<file path="config.mk">
export PLATFORM = asap7
export DESIGN_NAME = seg7_scan_decoder
export DESIGN_NICKNAME = d
export VERILOG_FILES = /design/src/rtl/seg7_scan_decoder.sv
export SDC_FILE = /design/constraint.sdc
export NUM_CORES = 1
export LEC_CHECK = 0
export BUFFER_PORTS_ARGS = -buffer_cell BUFx2_ASAP7_75t_R
export CAP_MARGIN = 25
export CORE_UTILIZATION = 60
export CORNER = BC
export CTS_CLUSTER_SIZE = 12
export DETAILED_ROUTE_END_ITERATION = 8
export PLACE_DENSITY = 0.85
export RECOVER_POWER = 100
export SLEW_MARGIN = 20
export SYNTH_ARGS = -nofsm -noshare
export SYNTH_HDL_FRONTEND = slang
export SYNTH_SLANG_ARGS = --single-unit
</file>
<file path="constraint.sdc">
# times in ps, capacitances in fF
create_clock -name clk -period 850 [get_ports clk]
set_clock_uncertainty 5 [all_clocks]
set_input_delay 170 -clock clk [delete_from_list [all_inputs] [get_ports clk]]
set_output_delay 170 -clock clk [all_outputs]
set_load 1 [all_outputs]
</file>
<file path="src/rtl/seg7_scan_decoder.sv">
// seg7_scan_decoder: rebuilds hex digits from a scanned active-low 7-seg bus.
// Build macro SEG7_ALT_GLYPH_EN also accepts the alternate 7 and 9 glyphs.
module seg7_scan_decoder #(
  parameter int NDIG   = 4,
  parameter int STABLE = 3
) (
  input  logic              clk,
  input  logic              rst_n,
  input  logic [6:0]        seg,
  input  logic [NDIG-1:0]   dig_en,
  input  logic              err_clr,
  output logic [4*NDIG-1:0] value,
  output logic [NDIG-1:0]   dig_valid,
  output logic              upd,
  output logic [2:0]        upd_idx,
  output logic              err
);

  localparam int CW = $clog2(STABLE + 1);
  localparam logic [CW-1:0] CMAX = CW'(STABLE);
  localparam logic [CW-1:0] CONE = CW'(1);
  localparam logic [6:0] BLANK = 7'b1111111;

  logic [6:0]        last_q [NDIG];
  logic [6:0]        last_d [NDIG];
  logic [CW-1:0]     cnt_q  [NDIG];
  logic [CW-1:0]     cnt_d  [NDIG];
  logic [4*NDIG-1:0] value_q, value_d;
  logic [NDIG-1:0]   dig_valid_q, dig_valid_d;
  logic              upd_q, upd_d;
  logic [2:0]        upd_idx_q, upd_idx_d;
  logic              err_q, err_d;

  // {decodable, blank, nibble}
  function automatic logic [5:0] decode(input logic [6:0] s);
    logic [5:0] r;
    r = 6'b000000;
    case (s)
      7'b1000000: r = 6'b10_0000;
      7'b1111001: r = 6'b10_0001;
      7'b0100100: r = 6'b10_0010;
      7'b0110000: r = 6'b10_0011;
      7'b0011001: r = 6'b10_0100;
      7'b0010010: r = 6'b10_0101;
      7'b0000010: r = 6'b10_0110;
      7'b1111000: r = 6'b10_0111;
      7'b0000000: r = 6'b10_1000;
      7'b0011000: r = 6'b10_1001;
      7'b0001000: r = 6'b10_1010;
      7'b0000011: r = 6'b10_1011;
      7'b1000110: r = 6'b10_1100;
      7'b0100001: r = 6'b10_1101;
      7'b0000110: r = 6'b10_1110;
      7'b0001110: r = 6'b10_1111;
`ifdef SEG7_ALT_GLYPH_EN
      7'b1011000: r = 6'b10_0111;
      7'b0010000: r = 6'b10_1001;
`endif
      BLANK:      r = 6'b01_0000;
      default:    r = 6'b00_0000;
    endcase
    return r;
  endfunction

  int            hits;
  logic          same;
  logic          commit;
  logic [CW-1:0] nxt;
  logic [5:0]    dec;

  // Stability filter and commit logic for the strobed slot
  always_comb begin
    value_d     = value_q;
    dig_valid_d = dig_valid_q;
    upd_d       = 1'b0;
    upd_idx_d   = upd_idx_q;
    err_d       = err_q & ~err_clr;
    same        = 1'b0;
    commit      = 1'b0;
    nxt         = '0;
    dec         = '0;
    for (int i = 0; i < NDIG; i++) begin
      last_d[i] = last_q[i];
      cnt_d[i]  = cnt_q[i];
    end
    hits = $countones(dig_en);
    if (hits > 1) err_d = 1'b1;
    for (int i = 0; i < NDIG; i++) begin
      if (hits == 1 && dig_en[i]) begin
        same = (seg == last_q[i]);
        if (same) begin
          nxt = (cnt_q[i] == CMAX) ? cnt_q[i] : cnt_q[i] + CONE;
        end else begin
          nxt       = CONE;
          last_d[i] = seg;
        end
        cnt_d[i] = nxt;
        // a changed glyph always restarts the run, even at STABLE=1
        commit = (nxt == CMAX) && (!same || cnt_q[i] != CMAX);
        if (commit) begin
          upd_d     = 1'b1;
          upd_idx_d = 3'(i);
          dec       = decode(seg);
          if (dec[5]) begin
            value_d[4*i +: 4] = dec[3:0];
            dig_valid_d[i]    = 1'b1;
          end else begin
            dig_valid_d[i] = 1'b0;
            if (!dec[4]) err_d = 1'b1;
          end
        end
      end
    end
  end

  // State registers
  always_ff @(posedge clk or negedge rst_n) begin
    if (!rst_n) begin
      for (int i = 0; i < NDIG; i++) begin
        last_q[i] <= BLANK;
        cnt_q[i]  <= '0;
      end
      value_q     <= '0;
      dig_valid_q <= '0;
      upd_q       <= 1'b0;
      upd_idx_q   <= 3'd0;
      err_q       <= 1'b0;
    end else begin
      for (int i = 0; i < NDIG; i++) begin
        last_q[i] <= last_d[i];
        cnt_q[i]  <= cnt_d[i];
      end
      value_q     <= value_d;
      dig_valid_q <= dig_valid_d;
      upd_q       <= upd_d;
      upd_idx_q   <= upd_idx_d;
      err_q       <= err_d;
    end
  end

  assign value     = value_q;
  assign dig_valid = dig_valid_q;
  assign upd       = upd_q;
  assign upd_idx   = upd_idx_q;
  assign err       = err_q;

endmodule

</file>
# After elaboration in Yosys (flattened, before gate mapping)
# Index checks and enable logic that the tools add are counted.
# classes
n_addsub	7
n_lt_le_gt_ge	1
n_eq_ne	33
mux	58
n_bitwise	6
reduce_logical	29
# op_table
cell	count
6-bit case mux with 17 select lines	1
6-bit two-way mux	8
7-bit == test, second input constant	5
1-bit two-way mux	29
7-bit == test	4
2-bit two-way mux	12
3-bit two-way mux	8
7-bit by 5-bit == test with 1-bit output, second input constant	3
7-bit by 6-bit == test with 1-bit output, second input constant	3
2-bit == test, second input constant	8
2-bit AND reduction	8
7-bit by 2-bit == test with 1-bit output, second input constant	2
7-bit by 4-bit == test with 1-bit output, second input constant	2
3-bit AND reduction	4
2-bit by 1-bit adder with 2-bit output, second input constant	4
1-bit logical AND	8
2-bit inequality test, second input constant	4
7-bit by 3-bit == test with 1-bit output, second input constant	1
7-bit zero test	1
1-bit NOT	5
1-bit by 1-bit adder with 2-bit output	2
1-bit zero test	4
1-bit logical OR	4
2-bit by 2-bit adder with 3-bit output	1
3 further kinds	3
# totals
register_bits	61
output_inout_bits	25
wordCells	153

# Logic depth before layout (Yosys ltp)
# Gate-level depths: netlist of the first run.
# depth
word_depth	25
depth_mapped	10

# Worst setup path after synthesis of the first run
# No wires, ideal clock.
# synth_timing
path_type	input port to flip-flop
startpoint	in dig_en[1]
endpoint	reg value_q[6] (netlist: value[6])
setup_ps	14.7
arrival_ps	384.8
required_time_ps	830.3
slack_ps	445.6
stages	9
path_buffers	1
path_cell_list	INVx1 > FAx1 > XNOR2x2 > OR3x1 > OR4x1 > AO21x1 > BUFx3 > NAND2x1 > OA21x2
# synth_between
elab_chain_cells	5
# synth_rtl
item	line	rtl
start, declared	10	input logic [NDIG-1:0] dig_en,
1-bit by 1-bit adder with 2-bit output (implied by the code)	86	hits = $countones(dig_en);
2-bit by 2-bit adder with 3-bit output (implied by the code)	86	
3-bit by 1-bit == test with 1-bit output	89	if (hits == 1 && dig_en[i]) begin
1-bit logical AND *	89	
3-bit AND reduction (no source line) *	--	
end signal, assigned	133	value_q <= value_d;
end, declared	28	logic [4*NDIG-1:0] value_q, value_d;
# Every way passes the cells marked *; elsewhere a longest branch is shown, timed or not.
# A chain may end at the register's enable or synchronous reset.

# Worst setup path in the final report of the first run
# layout_timing
startpoint	in dig_en[1]
endpoint	reg value_q[8] (netlist: value[8])
# layout_between
elab_chain_cells	5
# layout_rtl
item	line
1-bit by 1-bit adder with 2-bit output (implied by the code)	86
2-bit by 2-bit adder with 3-bit output (implied by the code)	86
3-bit by 1-bit == test with 1-bit output	89
1-bit logical AND	89
3-bit AND reduction (no source line)	--
# Every way passes these cells.

==> results of run 1 <==
-- per-layer routing --
layer  up-vias  global-route usage (%)
M1        1313                       -
M2        1886                    20.9
M7           -                       0
M5           0                    2.93
M6           0                       0
M3         212                    19.2
M4          21                    2.57
-- worst min path at each step --
stage                          startpoint                     to  slack (ps)
floorplan            upd_idx[1]$_DFF_PN0_   upd_idx[1]$_DFF_PN0_          32
global placement     upd_idx[1]$_DFF_PN0_   upd_idx[1]$_DFF_PN0_          34
detailed placement  value[11]$_DFFE_PN0P_  value[11]$_DFFE_PN0P_          34
CTS                 value[11]$_DFFE_PN0P_  value[11]$_DFFE_PN0P_          34
global route        value[11]$_DFFE_PN0P_  value[11]$_DFFE_PN0P_          36
finish               upd_idx[1]$_DFF_PN0_   upd_idx[1]$_DFF_PN0_          34
-- power breakdown --
part	switching [mW]	internal [mW]	total [mW]
clock network	0.0424	0.0245	0.0669
registers	0.0178	0.121	0.139
logic	0.0383	0.0553	0.0936
-- logic make-up (layout without fill, tap and decap cells) --
group / after synthesis / in the layout / share of synthesized area [%]
buffers and inverters: 73 / 105 / 8.10
AOI/OAI and AO/OA: 79 / 79 / 15.2
and+or+nand+nor: 125 / 125 / 22.6
DFF: 61 / 61 / 44.3
adders and majority gates: 1 / 1 / 0.391
xor gates and xnor gates: 30 / 30 / 9.36
other: 1 / 61 / 0.0838
-- sequential cells by signal (all words and copies together), names as in the netlist --
| register | cells |
|---|---|
| last_q | 28 |
| value | 16 |
| cnt_q | 8 |
| dig_valid | 4 |
| upd_idx | 3 |
| err | 1 |
| upd | 1 |
-- area by class of cell --
cell class                 count  area, µm²
clock buffer                  11      0.904
tap                           68       1.98
tie                           61       2.67
inverter                      49       2.14
clock inverter                 5      0.423
timing repair buffer          40       2.92
multi-input combinational    235       24.7
fill                         455       26.4
sequential                    61       23.1
-- worst max-delay path: cells and delay by family --
| family | cells | cell delay [ps] |
|---|---|---|
| buffers and inverters | 3 | 39 |
| AND/OR/NAND/NOR | 3 | 97 |
| AO/OA/AOI/OAI | 2 | 46 |
| adder cells (fa/ha/maj) | 1 | 65 |
-- Yosys cell counts --
cell type     n
AND4x1        6
OR2x2         3
XNOR2x2      17
OR5x1         2
BUFx6f        2
NAND3x2       1
FAx1          1
NAND2x1      37
BUFx3         7
XNOR2x1       5
DFFASRHQNx1  61
AND2x4        1
TIEHIx1       1
AOI211x1      1
OR4x1        19
NOR2x1       25
OA21x2       38
AND5x1        3
BUFx2        13
BUFx4f        2
AOI21x1       3
AO21x1       30
OR4x2         1
AND3x1        8
XOR2x2        8
AO21x2        1
AO221x1       2
OAI21x1       3
NAND2x2       1
OAI22x1       1
INVx1        49
OR3x1        10
AND2x2        8
-- stage by stage --
stage | area [µm²] | setup slack (ps) | total power, mW | cells
finish | 58.8 | 454 | 0.299 | 530
detailed placement | 57.5 | 412 | 0.235 | 512
floorplan | 54.8 | 446 | 0.225 | 430
CTS | 58.8 | 458 | 0.300 | 528
global route | 58.8 | 449 | 0.309 | 530
global placement | 57.5 | 419 | 0.233 | 512
==> results.toml, run 1 <==
[run_status]
status = "completed"

[layout]
areaGrowthSynthToFinish_pct = 12.7
utilization_pct = 69.0
drive_gt1_share_pct = 28.8
antenna_cells = 0
nets = 472
layout_common_cells = "61 x DFFASRHQNx1, 61 x TIEHIx1, 50 x BUFx2, 49 x INVx1"

[synthesis]
syn_inst = 370
synth_area_leaders = "DFFASRHQNx1 44%, OA21x2 7.4%, NAND2x1 6.2%"
ys_seq_area_share_pct = 44.3
ys_warn_count = 1
ys_types = 33
synth.top_cell.area_share_pct = 44.3
synthesis.area_um2 = 52.2
syn_area_per_cell_um2 = 0.141
synth_largest_area_cell = "DFFASRHQNx1"
synth-seq-cells = 61

[clocking]
tritoncts = "done"
cts_hold_buf = 0
path_clk_slew_ps = 26
clk_path_buf_depth = 2
numCtsBuffers = 9
insertion_delay_ps = 46
clock-root-buffer = "BUFx2"
post_cts_resized = 0
cts_max_level = 3
postCtsSetupBuffers = 0
cts_sinks = 61

[worst_setup_path]
worst_setup_path_end_kind = "flip-flop"
critical_path_peak_fanout = 14
ff2ff_path_depth = 7
worstPathCellList = "BUFx2 -> INVx1 -> FAx1 -> OR3x1 -> NOR2x1 -> NAND2x1 -> AO21x1 -> INVx1 -> OA21x2"
timing.rr.start = "last_q[1]$_DFFE_PN1P_"
cp_common_cell = "INVx1"
r2r_setup_slack_ps = 589
crit_end = "value[8]$_DFFE_PN0P_"
crit_required_ps = 876
crit_start = "dig_en[1]"
critPathKind = "input port to flip-flop"
cpPeakStageDelay_ps = 65
slowest_stage = "FAx1"
worstSetupStartpointType = "input port"
r2r-end = "err$_DFF_PN0_"
crit_arrival_ps = 422

[route]
dr.pass1.iters = 4
vias = 3432
drc = 0
drt_iter0_drc = 87
routed_wirelength_um = 899
avgRoutedWirePerCell_um = 1.70
m4_length_um = 97
drt-m2-wl_um = 319
dr.max_layer_used = "M5"
postRouteAntennaNets = 0
wl_m3_um = 458
routed_via_density = 6.48

[power_and_ir_drop]
p_leak_nw = 33.0
powerDensity_mw_per_mm2 = 5090
ir_drop_v = 0.00115

[global_route]
grt_pass1_wl_um = 1530
track_usage_pct = 9.32
first_global_vias = 3243
grt_overflow_total = 0
grt_max_degree = 62

[floorplanning]
core_um2 = 85.3
die-area_um2 = 128
die_width_um = 11.3
initial_utilization_pct = 61.2
boundaryPins = 39
dieHeight_um = 11.3
fp-row-count = 34

[placement]
numPortBuffers = 38
place.detailed.hpwl_um = 645
place_congestion = 0.564

[flow_run]
cap_violations = 0

[worst_hold_path]
worstHoldPathCells = 1
hp-class = "flip-flop to flip-flop"

[timing]
relSlewSlack_pct = 70.9
maxSlewViolCount = 0
setup_viol_count_final = 0
hold_viol_final = 0
hold_slack_ps = 34.4
max_freq_mhz = 2530
worstMarginPinSlew_ps = 93.1
post-route-period-util_pct = 46.6
setup_tns_ps = 0
grt_setup_unrepaired = "no"
min_period_ps = 396
Power figures use the tool's default switching activity.
==> inputs of run 2 (changes only) <==
Clock period 850 ps to 406 ps, I/O delays scaled along.
==> results.toml, run 2 (synthesis gave the netlist of run 1 again) <==
[run_status]
status = "completed"

[flow_run]
cap_violations = 0

[layout]
regMostFlops = "last_q"
largest_register_ffs = 28
nets = 472
drive_gt1_share_pct = 28.4
stdcell_area_um2 = 58.7
antenna_cells = 0
utilization_pct = 68.9
areaGrowthSynthToFinish_pct = 12.5
fin_cells = 529
layout_common_cells = "61 x DFFASRHQNx1, 61 x TIEHIx1, 50 x BUFx2, 49 x INVx1"

[route]
dr.pass1.iters = 4
avgRoutedWirePerCell_um = 1.73
wl_m3_um = 450
vias = 3467
postRouteAntennaNets = 0
drt_iter0_drc = 85
m4_length_um = 100
routed_wirelength_um = 917
drc = 0
drt-m2-wl_um = 341
routed_via_density = 6.55

[worst_setup_path]
crit_arrival_ps = 332
worstSetupStartpointType = "input port"
crit_required_ps = 433
r2r_setup_slack_ps = 147
r2r-end = "err$_DFF_PN0_"
timing.rr.start = "last_q[1]$_DFFE_PN1P_"
worst_setup_path_end_kind = "flip-flop"
critPathKind = "input port to flip-flop"
ff2ff_path_depth = 7
critical_path_peak_fanout = 6

[global_route]
first_global_vias = 3278
grt_pass1_wl_um = 1530
track_usage_pct = 9.39
grt_overflow_total = 0
grt_max_degree = 45

[worst_hold_path]
hold_path.startpoint = "upd_idx[1]$_DFF_PN0_"
worstHoldPathCells = 1
whs_endpoint = "upd_idx[1]$_DFF_PN0_"
hp-class = "flip-flop to flip-flop"

[floorplanning]
die-area_um2 = 128
die_width_um = 11.3
initial_utilization_pct = 61.2
boundaryPins = 39
core_um2 = 85.3
dieHeight_um = 11.3
fp-row-count = 34

[clocking]
numCtsBuffers = 9
tritoncts = "done"
cts_max_level = 3
postCtsSetupBuffers = 0
insertion_delay_ps = 46
clock-root-buffer = "BUFx2"
clk_path_buf_depth = 2
post_cts_resized = 0
cts_sinks = 61
cts_hold_buf = 0
path_clk_slew_ps = 23

[power_and_ir_drop]
powerDensity_mw_per_mm2 = 10800
p_leak_nw = 33.1
fin_total_pwr_uw = 634
ir_drop_v = 0.00241

[timing]
layout_setup_ws_ps = 101
relSlewSlack_pct = 40.8
setup_tns_ps = 0
maxSlewViolCount = 0
hold_viol_final = 0
min_period_ps = 305
worstMarginPinSlew_ps = 189
setup_viol_count_final = 0
hold_slack_ps = 34.7
grt_setup_unrepaired = "no"
post-route-period-util_pct = 75.1
max_freq_mhz = 3280

[placement]
dp_cells = 514
numPortBuffers = 38
placed_area_um2 = 57.7
place_congestion = 0.570
dp_slack_ps = 64.1
place.detailed.hpwl_um = 667
[run 2: cell count changes in the layout (fill, tap and decap cells not counted), sizes merged]
cell | previous run | this run
INV | 54 | 52
BUF | 51 | 52
[run 2: final cells by class]
type                    count  area (µm²)
fillers                   474        26.5
multi-input cells         235        24.5
flip-flops and latches     61        23.1
repair buffers             40        2.92
tie cells                  61        2.67
inverters                  49        2.14
well taps                  68        1.98
clock buffers              12        1.14
clock inverters             3       0.233
[run 2: layer usage]
metal | share of wire (%) | global-route usage (%)
M5 | 2.6 | 2.96
M6 | 0 | 0
M2 | 37 | 22.1
M3 | 49 | 18.4
M7 | 0 | 0
M4 | 11 | 2.73
[run 2: worst max-delay path: stages]
cell and delay [ps]:
BUFx2 12, INVx1 12, FAx1 63, XNOR2x2 35, OR3x1 26, OR4x1 40
AND2x2 24, NAND3x1 18, AO21x2 18
[run 2: how the worst max path moves through the flow]
| stage | from | end | slack, ps | cells past startpoint |
|---|---|---|---|---|
| 3_3_place_gp | dig_en[1] | err$_DFF_PN0_ | 70 | 8 |
| 6_report | dig_en[1] | err$_DFF_PN0_ | 101 | 9 |
| 5_1_grt | dig_en[1] | err$_DFF_PN0_ | 98 | 9 |
| 2_1_floorplan | dig_en[1] | value[6]$_DFFE_PN0P_ | 90 | 9 |
| 3_5_place_dp | dig_en[1] | err$_DFF_PN0_ | 64 | 8 |
| 4_1_cts | dig_en[1] | value[4]$_DFFE_PN0P_ | 109 | 9 |
[run 2: report_power, final]
group          switching (mW)  internal [mW]  total [mW]
Combinational          0.0799          0.116       0.196
Clock                  0.0829         0.0641       0.147
Sequential             0.0381          0.254       0.292
Total                   0.201          0.433       0.634
==> inputs of run 3 (changes only) <==
Settings changed: ABC_AREA set to 1, CORE_UTILIZATION 60 to 55, PLACE_DENSITY 0.85 to 0.82.
Clock period 406 ps to 267 ps, I/O delays scaled along.
==> results.toml, run 3 <==
[floorplanning]
dieHeight_um = 12.5
die_width_um = 12.5
initial_utilization_pct = 56.9
boundaryPins = 39
core_um2 = 107
die-area_um2 = 157
fp-row-count = 38

[route]
drt_iter0_drc = 75
routed_via_density = 5.88
drc = 0
vias = 3791
dr.pass1.iters = 3
postRouteAntennaNets = 0
avgRoutedWirePerCell_um = 1.50
routed_wirelength_um = 966

[clocking]
clock-root-buffer = "BUFx2"
cts_sinks = 61
postCtsSetupBuffers = 0
tritoncts = "done"
insertion_delay_ps = 45
cts_max_level = 3
path_clk_slew_ps = 22
cts_hold_buf = 0
post_cts_resized = 0
numCtsBuffers = 9
clk_path_buf_depth = 2

[power_and_ir_drop]
power_switching_uw = 325
p_leak_nw = 39.6
powerDensity_mw_per_mm2 = 13400
fin_total_pwr_uw = 946
combPwrFrac_pct = 34.8
p_clk_share_pct = 23.8
seq_power_share_pct = 41.4
ir_drop_v = 0.00491
switching_share_pct = 34.4
intPower_uw = 620

[layout]
nFillCells = 550
layout_common_cells = "115 x NAND2x1, 61 x DFFASRHQNx1, 61 x TIEHIx1, 59 x BUFx2, 56 x INVx1"
final_common_cell = "NAND2x1"
antenna_cells = 0
drive_gt1_share_pct = 32.0
largest_register_ffs = 28
regMostFlops = "last_q"
nets = 580
areaGrowthSynthToFinish_pct = 15.1
stdcell_area_um2 = 70.4
fin_cells = 645
utilization_pct = 65.5

[worst_setup_path]
r2r_setup_slack_ps = 62
worstSetupStartpointType = "input port"
cp_top_family = "buffers and inverters"
critPathKind = "input port to flip-flop"
timing.rr.start = "last_q[10]$_DFFE_PN1P_"
crit_required_ps = 291
critical_path_peak_fanout = 15
slowest_stage = "FAx1"
ff2ff_path_depth = 9
r2r-end = "value[10]$_DFFE_PN0P_"
worstPathCellList = "BUFx2 -> INVx1 -> FAx1 -> INVx1 -> NAND2x1 -> NAND2x1 -> NOR2x1 -> BUFx2 -> NAND2x1 -> BUFx2 -> OA21x2"
worst_setup_path_end_kind = "flip-flop"
critPathBufInv = 5
cpPeakStageDelay_ps = 45
crit_arrival_ps = 269

[synthesis]
synth-seq-cells = 61
synthesis.area_um2 = 61.2
syn_inst = 442
synth-adder-area-share_pct = 0.334
async_reset_ff_share_pct = 100
synth_area_leaders = "DFFASRHQNx1 38%, NAND2x1 16%, XOR2x2 6.3%"
synthTopCellsByCount = "112 x NAND2x1, 61 x DFFASRHQNx1, 57 x INVx1"
ys_seq_area_share_pct = 37.8
synth-xor-area-share_pct = 7.34
syn_area_per_cell_um2 = 0.138
synth.most_common_cell = "NAND2x1"
ys_warn_count = 1
synth.top_cell.area_share_pct = 37.8
synth_largest_area_cell = "DFFASRHQNx1"
yosys.area_share.simple_pct = 35.4
synth_compound_area_share_pct = 11.0
yosys_most_used_dff = "DFFASRHQNx1"
ys_types = 33
synth_comb_area_leader = "simple AND/OR/NAND/NOR gates"

[placement]
dp_slack_ps = -15.6
numPortBuffers = 38
dp_cells = 630
place_congestion = 0.552
place.detailed.hpwl_um = 765
placed_area_um2 = 69.6

[timing]
setup_viol_count_final = 0
min_period_ps = 245
relSlewSlack_pct = 16.3
setup_tns_ps = 0
hold_slack_ps = 18.0
grt_setup_unrepaired = "no"
max_freq_mhz = 4090
post-route-period-util_pct = 91.7
layout_setup_ws_ps = 22.3
worstMarginPinSlew_ps = 268
hold_viol_final = 0
maxSlewViolCount = 0

[global_route]
track_usage_pct = 7.89
grt_overflow_total = 0
grt_max_degree = 62
grt_pass1_wl_um = 1670
first_global_vias = 3678

[run_status]
status = "completed"

[worst_hold_path]
whs_endpoint = "err$_DFF_PN0_"
hp-class = "input port to flip-flop"
hold_path.startpoint = "err_clr"
worstHoldPathCells = 4

[flow_run]
cap_violations = 0
run 3: cell types whose count changed in the layout (fill, tap and decap cells not counted), sizes merged, moves of 15 or more:
cell,change
XOR2,+16
BUF,+26
AO21,-23
NAND2,+88
INV,+15
NOR2,+27
XNOR2,-18
OR4,-19
run 3: worst max path at each step:
| stage | to | from | cells past startpoint |
|---|---|---|---|
| 4_1_cts | upd_idx[2]$_DFF_PN0_ | dig_en[1] | 14 |
| 6_report | last_q[3]$_DFFE_PN1P_ | dig_en[1] | 11 |
| 5_1_grt | upd_idx[2]$_DFF_PN0_ | dig_en[1] | 14 |
| 2_1_floorplan | last_q[27]$_DFFE_PN1P_ | dig_en[1] | 12 |
| 3_3_place_gp | upd_idx[2]$_DFF_PN0_ | dig_en[1] | 14 |
| 3_5_place_dp | upd_idx[2]$_DFF_PN0_ | dig_en[1] | 14 |
run 3: routing by layer:
layer | up-vias | track usage, % | routed length, µm
M2 | 2054 | 17.9 | 367
M4 | 26 | 2.18 | 71
M1 | 1523 | - | -
M5 | 0 | 1.61 | 16
M7 | - | 0 | 0
M6 | 0 | 0 | 0
M3 | 188 | 16.7 | 511
run 3: cell families (layout without fill, tap and decap cells):
kind of cell,count (synthesis),after routing
buf+inv,78,145
fa+ha+maj,1,1
flops,61,61
compound gates,63,63
other cells,1,61
xor+xnor,28,28
simple gates,210,210
run 3: cell type report:
| class | instances | area (µm²) | share of cell area (%) |
|---|---|---|---|
| clock buffer | 12 | 1.14 | 1.61 |
| clock inverter | 3 | 0.233 | 0.331 |
| inverter | 64 | 2.96 | 4.20 |
| multi-input combinational | 302 | 32.9 | 46.7 |
| sequential | 61 | 23.1 | 32.8 |
| tap | 76 | 2.22 | 3.15 |
| tie | 61 | 2.67 | 3.79 |
| timing repair buffer | 66 | 5.23 | 7.43 |
run 3: worst register-to-register path, stage by stage (launching register included):
cell         delay, ps
DFFASRHQNx1         49
XNOR2x2             24
NOR2x1               9
NAND2x1             19
NOR2x2              12
NAND2x1             21
INVx1               18
OAI21x1             14
NAND2x1             11
NAND2x1              9
run 3: power groups by stage:
stage | sequential, mW | combinational [mW] | clock [mW]
floorplan | 0.395 | 0.299 | 0
global placement | 0.398 | 0.330 | 0
detailed placement | 0.399 | 0.333 | 0
CTS | 0.391 | 0.334 | 0.227
global route | 0.396 | 0.343 | 0.236
finish | 0.392 | 0.329 | 0.225
